$ cat config.mk
export PLATFORM = asap7
export DESIGN_NAME = fetch_decode_register
export DESIGN_NICKNAME = d
export VERILOG_FILES = /design/src/rtl/fetch_decode_register.sv
export SDC_FILE = /design/constraint.sdc
export NUM_CORES = 1
export LEC_CHECK = 0
export ABC_CLOCK_PERIOD_IN_PS = 495
export BUFFER_PORTS_ARGS = -buffer_cell BUFx2_ASAP7_75t_R
export CORE_ASPECT_RATIO = 0.8
export CORE_UTILIZATION = 56
export CORNER = WC
export CTS_CLUSTER_DIAMETER = 20
export DETAILED_ROUTE_END_ITERATION = 8
export PLACE_DENSITY_LB_ADDON = 0.3
export SLEW_MARGIN = 15
export SYNTH_ARGS = -nofsm -noshare
export SYNTH_HDL_FRONTEND = slang
export SYNTH_SLANG_ARGS = --single-unit
export TNS_END_PERCENT = 10
$ cat constraint.sdc
# times in ps, capacitances in fF
create_clock -name clock -period 495 [get_ports clock]
set_input_delay 49.5 -clock clock [delete_from_list [all_inputs] [get_ports clock]]
set_output_delay 49.5 -clock clock [all_outputs]
set_load 1 [all_outputs]
$ cat src/rtl/fetch_decode_register.sv
// IF/ID stage register: two-entry skid buffer between Fetch and Decode.
// Optional FETCH_DECODE_NOP_INSERT_EN drives NOP_INSTR on bubbles.
module fetch_decode_register #(
    parameter int                     WIDTH       = 8,
    parameter int                     INSTR_WIDTH = 32,
    parameter logic [INSTR_WIDTH-1:0] NOP_INSTR   = '0
) (
    input  logic                   clock,
    input  logic                   reset,
    input  logic [WIDTH-1:0]       FetchPC,
    input  logic [WIDTH-1:0]       FetchPCPlus8,
    input  logic [INSTR_WIDTH-1:0] FetchInstruction,
    input  logic                   FetchValid,
    output logic                   FetchReady,
    input  logic                   Flush,
    input  logic                   DecodeReady,
    output logic                   DecodeValid,
    output logic [WIDTH-1:0]       DecodePC,
    output logic [WIDTH-1:0]       DecodePCPlus8,
    output logic [INSTR_WIDTH-1:0] DecodeInstruction
);

    typedef enum logic [1:0] {
        EMPTY = 2'd0,
        HALF  = 2'd1,
        FULL  = 2'd2
    } state_e;

    typedef struct packed {
        logic [WIDTH-1:0]       pc;
        logic [WIDTH-1:0]       pc_plus8;
        logic [INSTR_WIDTH-1:0] instr;
    } entry_t;

    state_e state_q, state_d;
    entry_t head_q, head_d;
    entry_t tail_q, tail_d;
    entry_t fetch_entry;
    logic   push;
    logic   pop;

    assign fetch_entry = '{
        pc:       FetchPC,
        pc_plus8: FetchPCPlus8,
        instr:    FetchInstruction
    };

    // Handshake outputs come only from state flops and reset
    assign FetchReady  = (state_q != FULL) & reset;
    assign DecodeValid = (state_q != EMPTY);

    assign push = FetchValid & FetchReady;
    assign pop  = DecodeValid & DecodeReady;

    always_comb begin
        state_d = state_q;
        head_d  = head_q;
        tail_d  = tail_q;
        if (Flush) begin
            state_d = EMPTY;
        end else begin
            case (state_q)
                EMPTY: begin
                    if (push) begin
                        state_d = HALF;
                        head_d  = fetch_entry;
                    end
                end
                HALF: begin
                    if (push && pop) begin
                        head_d = fetch_entry;
                    end else if (push) begin
                        state_d = FULL;
                        tail_d  = fetch_entry;
                    end else if (pop) begin
                        state_d = EMPTY;
                    end
                end
                FULL: begin
                    if (pop) begin
                        state_d = HALF;
                        head_d  = tail_q;
                    end
                end
                default: state_d = EMPTY;
            endcase
        end
    end

    always_ff @(posedge clock) begin
        if (!reset) begin
            state_q <= EMPTY;
            head_q  <= '0;
            tail_q  <= '0;
        end else begin
            state_q <= state_d;
            head_q  <= head_d;
            tail_q  <= tail_d;
        end
    end

    assign DecodePC      = head_q.pc;
    assign DecodePCPlus8 = head_q.pc_plus8;

`ifdef FETCH_DECODE_NOP_INSERT_EN
    assign DecodeInstruction = DecodeValid ? head_q.instr : NOP_INSTR;
`else
    logic unused_nop_instr;
    assign unused_nop_instr  = ^NOP_INSTR;
    assign DecodeInstruction = head_q.instr;
`endif

endmodule
==> results of run 1 <==
[critical path, stage by stage, from the launching register on]
cell,delay [ps]
DFFHQNx2,127
BUFx16f,53
NAND2x1,25
BUFx5,55
AND2x2,39
BUFx2,29
[worst max path at each step]
stage	endpoint	slack, ps	start	cells past startpoint
detailed placement	DecodeInstruction[5]$_SDFFE_PN0P_	64	state_q[0]$_SDFFE_PP0P_	5
floorplan	tail_q[3]$_SDFFE_PN0P_	103	state_q[1]$_SDFFE_PP0P_	7
finish	FetchReady	20	state_q[0]$_SDFFE_PP0P_	5
CTS	FetchReady	7	state_q[0]$_SDFFE_PP0P_	5
global placement	DecodeInstruction[7]$_SDFFE_PN0P_	72	state_q[0]$_SDFFE_PP0P_	5
global route	FetchReady	2	state_q[0]$_SDFFE_PP0P_	5
[state kept, by name, summed over array words and instances, names as in the netlist]
signal and flops:
DecodePCPlus8 8, tail_q 48, state_q 2, DecodeInstruction 32
DecodePC 8
[stage by stage]
stage / setup WS (ps) / power, mW / cells
global placement: 72.5 / 0.242 / 694
detailed placement: 63.7 / 0.242 / 694
finish: 20.1 / 0.329 / 759
floorplan: 103 / 0.232 / 611
global route: 1.98 / 0.339 / 759
CTS: 7.40 / 0.327 / 728
[layout make-up]
cell class | count | area [um2] | area share
Timing Repair Buffer | 167 | 12.8 | 0.160
Tap cell | 74 | 2.16 | 0.0270
Multi-Input combinational cell | 305 | 30.6 | 0.383
Sequential cell | 98 | 28.6 | 0.358
Clock buffer | 13 | 1.30 | 0.0162
Inverter | 102 | 4.48 | 0.0560
[cell usage in the layout, fill, tap and decap left out]
cell type | netlist | routed
NAND2x1 | 53 | 53
BUFx4f | 0 | 2
INVx1 | 102 | 101
OAI21x1 | 2 | 2
OA211x2 | 96 | 96
BUFx2 | 48 | 159
INVx2 | 0 | 1
BUFx3 | 47 | 4
DFFHQNx2 | 0 | 1
OR5x1 | 2 | 2
BUFx6f | 10 | 1
BUFx5 | 0 | 2
BUFx8 | 0 | 1
OR3x1 | 1 | 1
BUFx4 | 0 | 10
AO21x1 | 77 | 77
AO21x2 | 20 | 20
AND2x2 | 1 | 1
DFFHQNx1 | 98 | 97
OA21x2 | 1 | 1
OR4x1 | 1 | 1
AND3x1 | 1 | 1
BUFx16f | 0 | 1
AND4x1 | 49 | 49
NOR2x1 | 1 | 1
[metal layers]
metal  track usage  share of wire
M5          0.0262          0.035
M7               0              0
M4          0.0440           0.13
M2           0.221           0.37
M3           0.179           0.46
M6               0              0
[report_power, final]
part	switching, mW	leakage [nW]	total [mW]	internal (mW)
sequential	0.00174	251	0.192	0.190
combinational	0.0211	797	0.0489	0.0270
clock	0.0541	20.5	0.0886	0.0345
[cell families after synthesis]
| family | Yosys count |
|---|---|
| buffers and inverters | 208 |
| AND/OR/NAND/NOR | 109 |
| AO/OA/AOI/OAI | 196 |
| flip-flops | 98 |
[timing repair]
action	4_1_cts	5_1_grt
hold endpoints to repair	22	29
cloned	0	1
setup endpoints to repair	1	1
hold buffers	21	29
gates resized for setup	5	2
setup buffers	0	1
pin swaps	0	0
==> results by group, run 1 <==
Min path
  – Worst min path class: input port to register
  – HP Start: Flush
  – WHS Endpoint: state_q[0]$_SDFFE_PP0P_
  – Hold-critical path depth: 4

Placed design
  – Placed cell area: 74.5 um2
  – DPL Wire Length: between 800 and 900 um
  – Placer congestion estimate: ~0.57
  – I/O Buffers: around 100

STA
  – Final worst path period share: 0.959
  – Max-slew violations: 0
  – WHS: approximately 19 ps
  – RSZ-0062 raised after global routing: no
  – Worst slew pin tran: approximately 250 ps
  – Max-Slew Margin vs Limit: 0.233
  – Crit path time final: between 400 and 500 ps
  – Final Hold Fails: 0
  – Final count of negative-setup-slack endpoints: 0
  – TNS Setup: 0 ps
  – Achievable Freq: 2110 MHz
  – Clock skew: approximately 6.6 ps

Setup path
  – Reg2reg end: DecodeInstruction[5]$_SDFFE_PN0P_
  – Endpoint class of the critical path: primary output
  – Worst R2R Start: state_q[0]$_SDFFE_PP0P_
  – CP Class: register to primary output
  – Required time worst endpoint: roughly 450 ps
  – Worst reg-to-reg setup slack: 26 ps
  – Critical Path Source Type: register
  – WP data arrival: 425 ps
  – Reg2Reg Depth: 6
  – CP max FO: 25

Drt
  – M4 Wirelength: approximately 190 um
  – M2 WL: between 500 and 600 um
  – Iter 0 DRT Violations: 194
  – M3 WL: 651 um
  – Vias after detailed routing: around 5,400
  – Post-route DRC: 0
  – DR WL/cell: 1.86 um
  – DR pass1 iterations: 4
  – Vias per inst: slightly above 7
  – Drt total wl: about 1.4 mm
  – Final ANT Viol Nets: 0

Floorplanning
  – Full die area: ~180 um2
  – Die H: 12.2 um
  – Initial Utilization: 0.576
  – Ports: 103
  – Die Span X: 14.8 um
  – Core area: ~130 um2
  – Row Count: 37

Yosys
  – Sequential-to-total area share from yosys stat: 0.391
  – Unique masters post-synth: 19
  – Average size of a mapped cell: ~0.12 um2
  – Area share of fa/ha/maj cells after synthesis: 0
  – Compound-Gate Fraction of Synth Area: 0.278
  – Top cells by area, synth: DFFHQNx1 39%, OA211x2 15%, AO21x1 9.2%
  – Most common cell in the netlist: INVx1
  – Synth top area share: 0.391
  – Ys Warns: 1
  – Synth Instances: between 600 and 700
  – Mapped cell area: 73.0 um2
  – Largest family of logic cells by synthesized area: compound AO/OA/AOI/OAI gates
  – Commonest cells post-synth: 102 x INVx1, 98 x DFFHQNx1, 96 x OA211x2, 77 x AO21x1, 53 x NAND2x1
  – Async set or reset register ratio after synthesis: 0
  – Main synth FF type: DFFHQNx1
  – Syn_nets: approximately 660
  – Simple-Gate Fraction of Synth Area: 0.141
  – XOR/XNOR Fraction of Synth Area: 0
  – Post-synthesis register bit count: a little under 100
  – Largest area contributor in the netlist: DFFHQNx1

Clocking
  – Clk slew on worst S/H paths: 37 ps
  – H-tree Lvls: 3
  – Clock Tree Buf Depth: 2
  – Sink Count: 98
  – Clock root cell: BUFx4
  – CTS tree: done
  – Worst-Skew Late Latency: between 90 and 100 ps
  – Number of buffers created by CTS: 9

Global route
  – Largest net degree at the start of global routing: roughly 150
  – First-pass GRT wire length: 2.25 mm
  – Vias in the first global route: ~4,900
  – GRT overflow: 0
  – Tot GR Track Use: 0.0954

Cells and area
  – Layout Nets: 736
  – Fin area: 79.9 um2
  – Diodes inserted: 0
  – Layout area overhead: 9.49%
  – Share of cells above drive strength 1: 0.438
  – Fill cells: 662
  – Final core utilization: 0.630

Pwr
  – P_leak: ~1100 nW
  – VDD IR-drop max: 1.57 mV
  – Pwr dens: 4120 nW/um2

Run
  – Max_cap viols: 0

Run status
  – Outcome: finished clean
Note: power is estimated with default switching activity, not from simulation.
==> inputs of run 2 (changes only) <==
--- a/config.mk
+++ b/config.mk
@@ -8,11 +8,12 @@
 export ABC_CLOCK_PERIOD_IN_PS = 495
 export BUFFER_PORTS_ARGS = -buffer_cell BUFx2_ASAP7_75t_R
 export CORE_ASPECT_RATIO = 0.8
-export CORE_UTILIZATION = 56
+export CORE_UTILIZATION = 50
 export CORNER = WC
 export CTS_CLUSTER_DIAMETER = 20
 export DETAILED_ROUTE_END_ITERATION = 8
 export PLACE_DENSITY_LB_ADDON = 0.3
+export REMOVE_ABC_BUFFERS = 1
 export SLEW_MARGIN = 15
 export SYNTH_ARGS = -nofsm -noshare
 export SYNTH_HDL_FRONTEND = slang
==> run 2 against run 1 <==
- core utilization fell by 6.1 points
- final cell count grew 0.92%
- register-to-register slack better by 16 ps
- sequential power about the same
- wire length grew 3.0%
- design area rose by 0.86%
- worst setup slack better by 2.5 ps
- first-iteration DRC count is 16% lower
- worst hold slack worse by 13 ps
- critical path type unchanged
- largest cell class unchanged
- highest routed layer unchanged
==> results by group, run 2 (synthesized netlist as in run 1, its figures left out) <==
Floorplanning
  – Initial Utilization: 0.516
  – Ports: 103
  – Die Span X: about 16 um
  – Full die area: just under 200 um2
  – Core area: approximately 140 um2
  – Die H: between 10 and 15 um
  – Row Count: 39

Min path
  – HP Start: FetchPC[5]
  – WHS Endpoint: tail_q[45]$_SDFFE_PN0P_
  – Hold-critical path depth: 2
  – Worst min path class: input port to register

Global route
  – First-pass GRT wire length: around 2.3 mm
  – Largest net degree at the start of global routing: 80
  – Tot GR Track Use: 0.0886
  – GRT overflow: 0
  – Vias in the first global route: ~5,100

Cells and area
  – Fin area: 80.6 um2
  – Layout area overhead: 10.4%
  – Most common library cell in the layout ignoring fill and taps: BUFx2
  – Biggest register: tail_q
  – Final core utilization: 0.569
  – Share of cells above drive strength 1: 0.440
  – Commonest cells after routing, fill and taps aside: 160 x BUFx2, 101 x INVx1, 97 x DFFHQNx1
  – Max reg flops: 48
  – Diodes inserted: 0
  – Layout Nets: approximately 740

Setup path
  – Worst R2R Start: state_q[1]$_SDFFE_PP0P_
  – Crit-path cells: INVx2 > NAND2x1 > BUFx4 > AND2x2 > BUFx2
  – CP max FO: 29
  – Worst reg-to-reg setup slack: roughly 42 ps
  – Critical Path Source Type: register
  – Required time worst endpoint: roughly 450 ps
  – Reg2Reg Depth: 5
  – Critical Path Max Stage Delay: 115 ps
  – WP data arrival: ~420 ps
  – CP Class: register to primary output
  – Crit-path slowest cell: DFFHQNx1
  – Reg2reg end: tail_q[38]$_SDFFE_PN0P_
  – Endpoint class of the critical path: primary output

Drt
  – Drt total wl: around 1.5 mm
  – Post-route DRC: 0
  – Vias after detailed routing: 5,469
  – M3 WL: roughly 650 um
  – Final ANT Viol Nets: 0
  – Vias per inst: a little over 7
  – M4 Wirelength: 173 um
  – DR pass1 iterations: 4
  – Iter 0 DRT Violations: about 160
  – M2 WL: around 600 um
  – DR WL/cell: ~1.9 um

Clocking
  – Post CTS Setup Buffer Count: 0
  – CTS tree: done
  – Clock Tree Buf Depth: 2
  – H-tree Lvls: 3
  – Sink Count: 98
  – Clock root cell: BUFx4
  – Number of buffers created by CTS: 9
  – Worst-Skew Late Latency: 95 ps
  – Clk slew on worst S/H paths: between 40 and 50 ps

STA
  – Final Hold Fails: 0
  – TNS Setup: 0 ps
  – Max-slew violations: 0
  – WHS: between 6 and 7 ps
  – Max-Slew Margin vs Limit: 0.239
  – Worst slew pin tran: 244 ps
  – RSZ-0062 raised after global routing: no
  – Final count of negative-setup-slack endpoints: 0
  – Achievable Freq: roughly 2100 MHz
  – Final worst path period share: 0.954
  – Crit path time final: 472 ps
  – Final worst slack: between 20 and 25 ps
  – Clock skew: 6.36 ps

Pwr
  – Pwr dens: about 4600 nW/um2
  – P_leak: 1080 nW
  – VDD IR-drop max: 2.45 mV

Placed design
  – I/O Buffers: between 100 and 150
  – Placed cell area: 74.7 um2
  – DPL Wire Length: between 800 and 900 um
  – Placer congestion estimate: between 0.5 and 0.6
  – Place WS: 74.7 ps

Run status
  – Outcome: finished clean

Run
  – Max_cap viols: 0
-- run 2: where the power goes --
part           switching (mW)  internal [mW]
registers             0.00168          0.189
logic                  0.0210         0.0262
clock network          0.0598         0.0677
-- run 2: metrics by stage --
step / instances / power, mW
after floorplan: 505 / 0.225
after global placement: 700 / 0.242
after detailed placement: 700 / 0.242
after CTS: 743 / 0.366
after global routing: 766 / 0.376
final: 766 / 0.367
-- run 2: worst max path at each step --
stage	from	endpoint	slack (ps)	cells past startpoint
finish	state_q[1]$_SDFFE_PP0P_	FetchReady	23	5
global route	state_q[1]$_SDFFE_PP0P_	FetchReady	4	5
CTS	state_q[1]$_SDFFE_PP0P_	FetchReady	17	5
detailed placement	state_q[1]$_SDFFE_PP0P_	tail_q[38]$_SDFFE_PN0P_	75	5
global placement	state_q[0]$_SDFFE_PP0P_	DecodePC[1]$_SDFFE_PN0P_	78	5
floorplan	state_q[0]$_SDFFE_PP0P_	tail_q[0]$_SDFFE_PN0P_	-486	2
-- run 2: final cells by class --
cell class,instances,area [um2]
multi-input cells,305,30.6
repair buffers,167,12.4
clock buffers,15,2.20
flip-flops and latches,98,28.6
inverters,102,4.48
well taps,78,2.27
clock inverters,1,0.0729
fillers,770,61.0
-- run 2: worst max-delay path: cells and delay by family (launching register included) --
kind / cells / cell delay, ps
flip-flops: 1 / 115
AND/OR/NAND/NOR: 2 / 76
buffers and inverters: 3 / 134
-- run 2: what timing repair did --
action                     CTS  global route
hold buffers                27            23
hold endpoints to repair    26            23
gates resized for setup      0             1
setup endpoints to repair    0             1
-- run 2: per-layer routing --
metal | part of all wire | GRT usage
M7 | 0 | 0
M6 | 0 | 0
M5 | 0.025 | 0.0213
M4 | 0.12 | 0.0360
M3 | 0.44 | 0.163
M2 | 0.41 | 0.214
==> inputs of run 3 (changes only) <==
--- a/config.mk
+++ b/config.mk
@@ -12,8 +12,10 @@
 export CORNER = WC
 export CTS_CLUSTER_DIAMETER = 20
 export DETAILED_ROUTE_END_ITERATION = 8
+export MAX_ROUTING_LAYER = M5
 export PLACE_DENSITY_LB_ADDON = 0.3
 export REMOVE_ABC_BUFFERS = 1
+export SKIP_LAST_GASP = 1
 export SLEW_MARGIN = 15
 export SYNTH_ARGS = -nofsm -noshare
 export SYNTH_HDL_FRONTEND = slang
==> run 3 against run 2 <==
- worst hold slack better by 5.2 ps
- count of clock-buffer cells in the layout stayed put
- power is 4.3% lower
- maximum frequency increased by 0.24%
- clock power is 13% lower
- via count about the same
- non-clock buffer count rose by 2
- global-route usage up 3.0 points
- critical endpoint unchanged
- critical path depth unchanged
- final cell count increased by 0.13%
- largest cell class unchanged
==> results by group, run 3 (synthesized netlist as in run 1, its figures left out) <==
Run status
  – Outcome: finished clean

Floorplanning
  – Die H: around 13 um
  – Core area: about 140 um2
  – Ports: between 100 and 150
  – Row Count: 39
  – Full die area: roughly 200 um2
  – Die Span X: 15.5 um
  – Initial Utilization: 0.516

Setup path
  – Crit-path slowest cell: DFFHQNx1
  – Bufs and invs on worst path: 3
  – Critical Path Max Stage Delay: ~110 ps
  – CP max FO: 29
  – Worst R2R Start: state_q[1]$_SDFFE_PP0P_
  – WP data arrival: about 420 ps
  – Endpoint class of the critical path: primary output
  – CP Class: register to primary output
  – Crit path from: state_q[1]$_SDFFE_PP0P_
  – Required time worst endpoint: around 450 ps
  – Crit-path cells: INVx2 > NAND2x1 > BUFx4 > AND2x2 > BUFx2
  – Critical Path Source Type: register
  – CP top delay family: buffers and inverters

Placed design
  – Placer congestion estimate: about 0.57
  – Place WS: ~73 ps
  – I/O Buffers: ~100
  – DPL Wire Length: about 900 um
  – # placed instances: 700

Clocking
  – H-tree Lvls: 3
  – Sink Count: a little under 100
  – Worst-Skew Late Latency: between 90 and 100 ps
  – CTS tree: done
  – Clock Tree Buf Depth: 2
  – Clock root cell: BUFx4
  – Number of buffers created by CTS: 9
  – Clk slew on worst S/H paths: 42 ps

Drt
  – Vias per inst: roughly 7.1
  – Final ANT Viol Nets: 0
  – M4 Wirelength: roughly 150 um
  – Iter 0 DRT Violations: roughly 110
  – DR pass1 iterations: 5
  – Vias after detailed routing: about 5,500
  – M3 WL: ~660 um
  – M2 WL: between 600 and 700 um
  – Post-route DRC: 0
  – DR WL/cell: slightly below 2 um
  – Drt total wl: between 1 and 1.5 mm

Global route
  – Vias in the first global route: 5,011
  – First-pass GRT wire length: ~2.4 mm
  – GRT overflow: 0
  – Tot GR Track Use: 0.118
  – Largest net degree at the start of global routing: 88

Cells and area
  – Non-Filler Instances: roughly 770
  – Layout Nets: about 740
  – Biggest register: tail_q
  – Storage element area: approximately 29 um2
  – Multi-input gate area: ~30 um2
  – Diodes inserted: 0
  – Max reg flops: 48
  – Fill cells: 770
  – Final core utilization: 0.570
  – Layout area overhead: 10.6%
  – Share of cells above drive strength 1: 0.441
  – Commonest cells after routing, fill and taps aside: 161 x BUFx2, 101 x INVx1, 97 x DFFHQNx1
  – Most common library cell in the layout ignoring fill and taps: BUFx2

Min path
  – Worst min path class: input port to register
  – HP Start: Flush

STA
  – Final Hold Fails: 0
  – Max-slew violations: 0
  – Final worst path period share: 0.952
  – Max-Slew Margin vs Limit: 0.298
  – Final worst slack: 23.7 ps
  – Achievable Freq: about 2100 MHz
  – Crit path time final: 471 ps
  – Clock skew: 7.55 ps
  – Worst slew pin tran: between 200 and 250 ps
  – RSZ-0062 raised after global routing: no
  – WHS: roughly 11 ps
  – Final count of negative-setup-slack endpoints: 0

Pwr
  – P_leak: around 1100 nW
  – VDD IR-drop max: between 1.5 and 2 mV
  – Pwr dens: 4350 nW/um2

Run
  – Max_cap viols: 0
[run 3: cell count changes in the layout (fill, tap and decap cells not counted)]
cell | before | now
INVx3 | 1 | 0
BUFx12f | 0 | 1
BUFx16f | 0 | 1
BUFx2 | 160 | 161
BUFx24 | 1 | 0
[run 3: routing by layer]
layer | vias up | share of wire | global-route usage
M3 | 378 | 0.45 | 0.164
M4 | 54 | 0.10 | 0.0346
M7 | - | 0 | -
M5 | 0 | 0.024 | 0.0177
M2 | 2857 | 0.42 | 0.229
M6 | 0 | 0 | -
M1 | 2175 | - | -
[run 3: worst paths after layout]
| check | end | slack (ps) | depth (start not counted) |
|---|---|---|---|
| setup / recovery | FetchReady | 24 | 5 |
| hold / removal | state_q[0]$_SDFFE_PP0P_ | 11 | 4 |
| hold reg to reg | DecodeInstruction[22]$_SDFFE_PN0P_ | 113 | 3 |
| setup reg to reg | tail_q[19]$_SDFFE_PN0P_ | 49 | 5 |
[run 3: per-stage QoR]
| stage | power [mW] | setup TNS, ps | cell area, um2 |
|---|---|---|---|
| floorplan | 0.225 | -44140 | 63.7 |
| CTS | 0.351 | 0 | 79.5 |
| detailed placement | 0.242 | 0 | 74.7 |
| global route | 0.361 | 0 | 80.8 |
| finish | 0.351 | 0 | 80.8 |
| global placement | 0.242 | 0 | 74.7 |
[run 3: layout make-up]
| cell class | instances | share of cell area |
|---|---|---|
| inverters | 102 | 0.0554 |
| repair buffers | 169 | 0.160 |
| clock buffers | 15 | 0.0227 |
| well taps | 78 | 0.0282 |
| flip-flops and latches | 98 | 0.354 |
| multi-input cells | 305 | 0.379 |
[run 3: power breakdown]
part / switching, mW / internal, mW
Sequential: 0.00170 / 0.190
Combinational: 0.0213 / 0.0270
Clock: 0.0580 / 0.0527
Total: 0.0810 / 0.269
[run 3: timing repair]
| action | 4_1_cts | 5_1_grt |
|---|---|---|
| hold buffers | 41 | 9 |
| hold endpoints to repair | 41 | 9 |
| setup endpoints to repair | 0 | 1 |
| setup buffers | 0 | 0 |
| resized for setup | 0 | 1 |
[run 3: tightest hold or removal path, delay by kind of cell]
kind                   cells  cell delay, ps
buffers and inverters      3              63
AND/OR/NAND/NOR            1              24
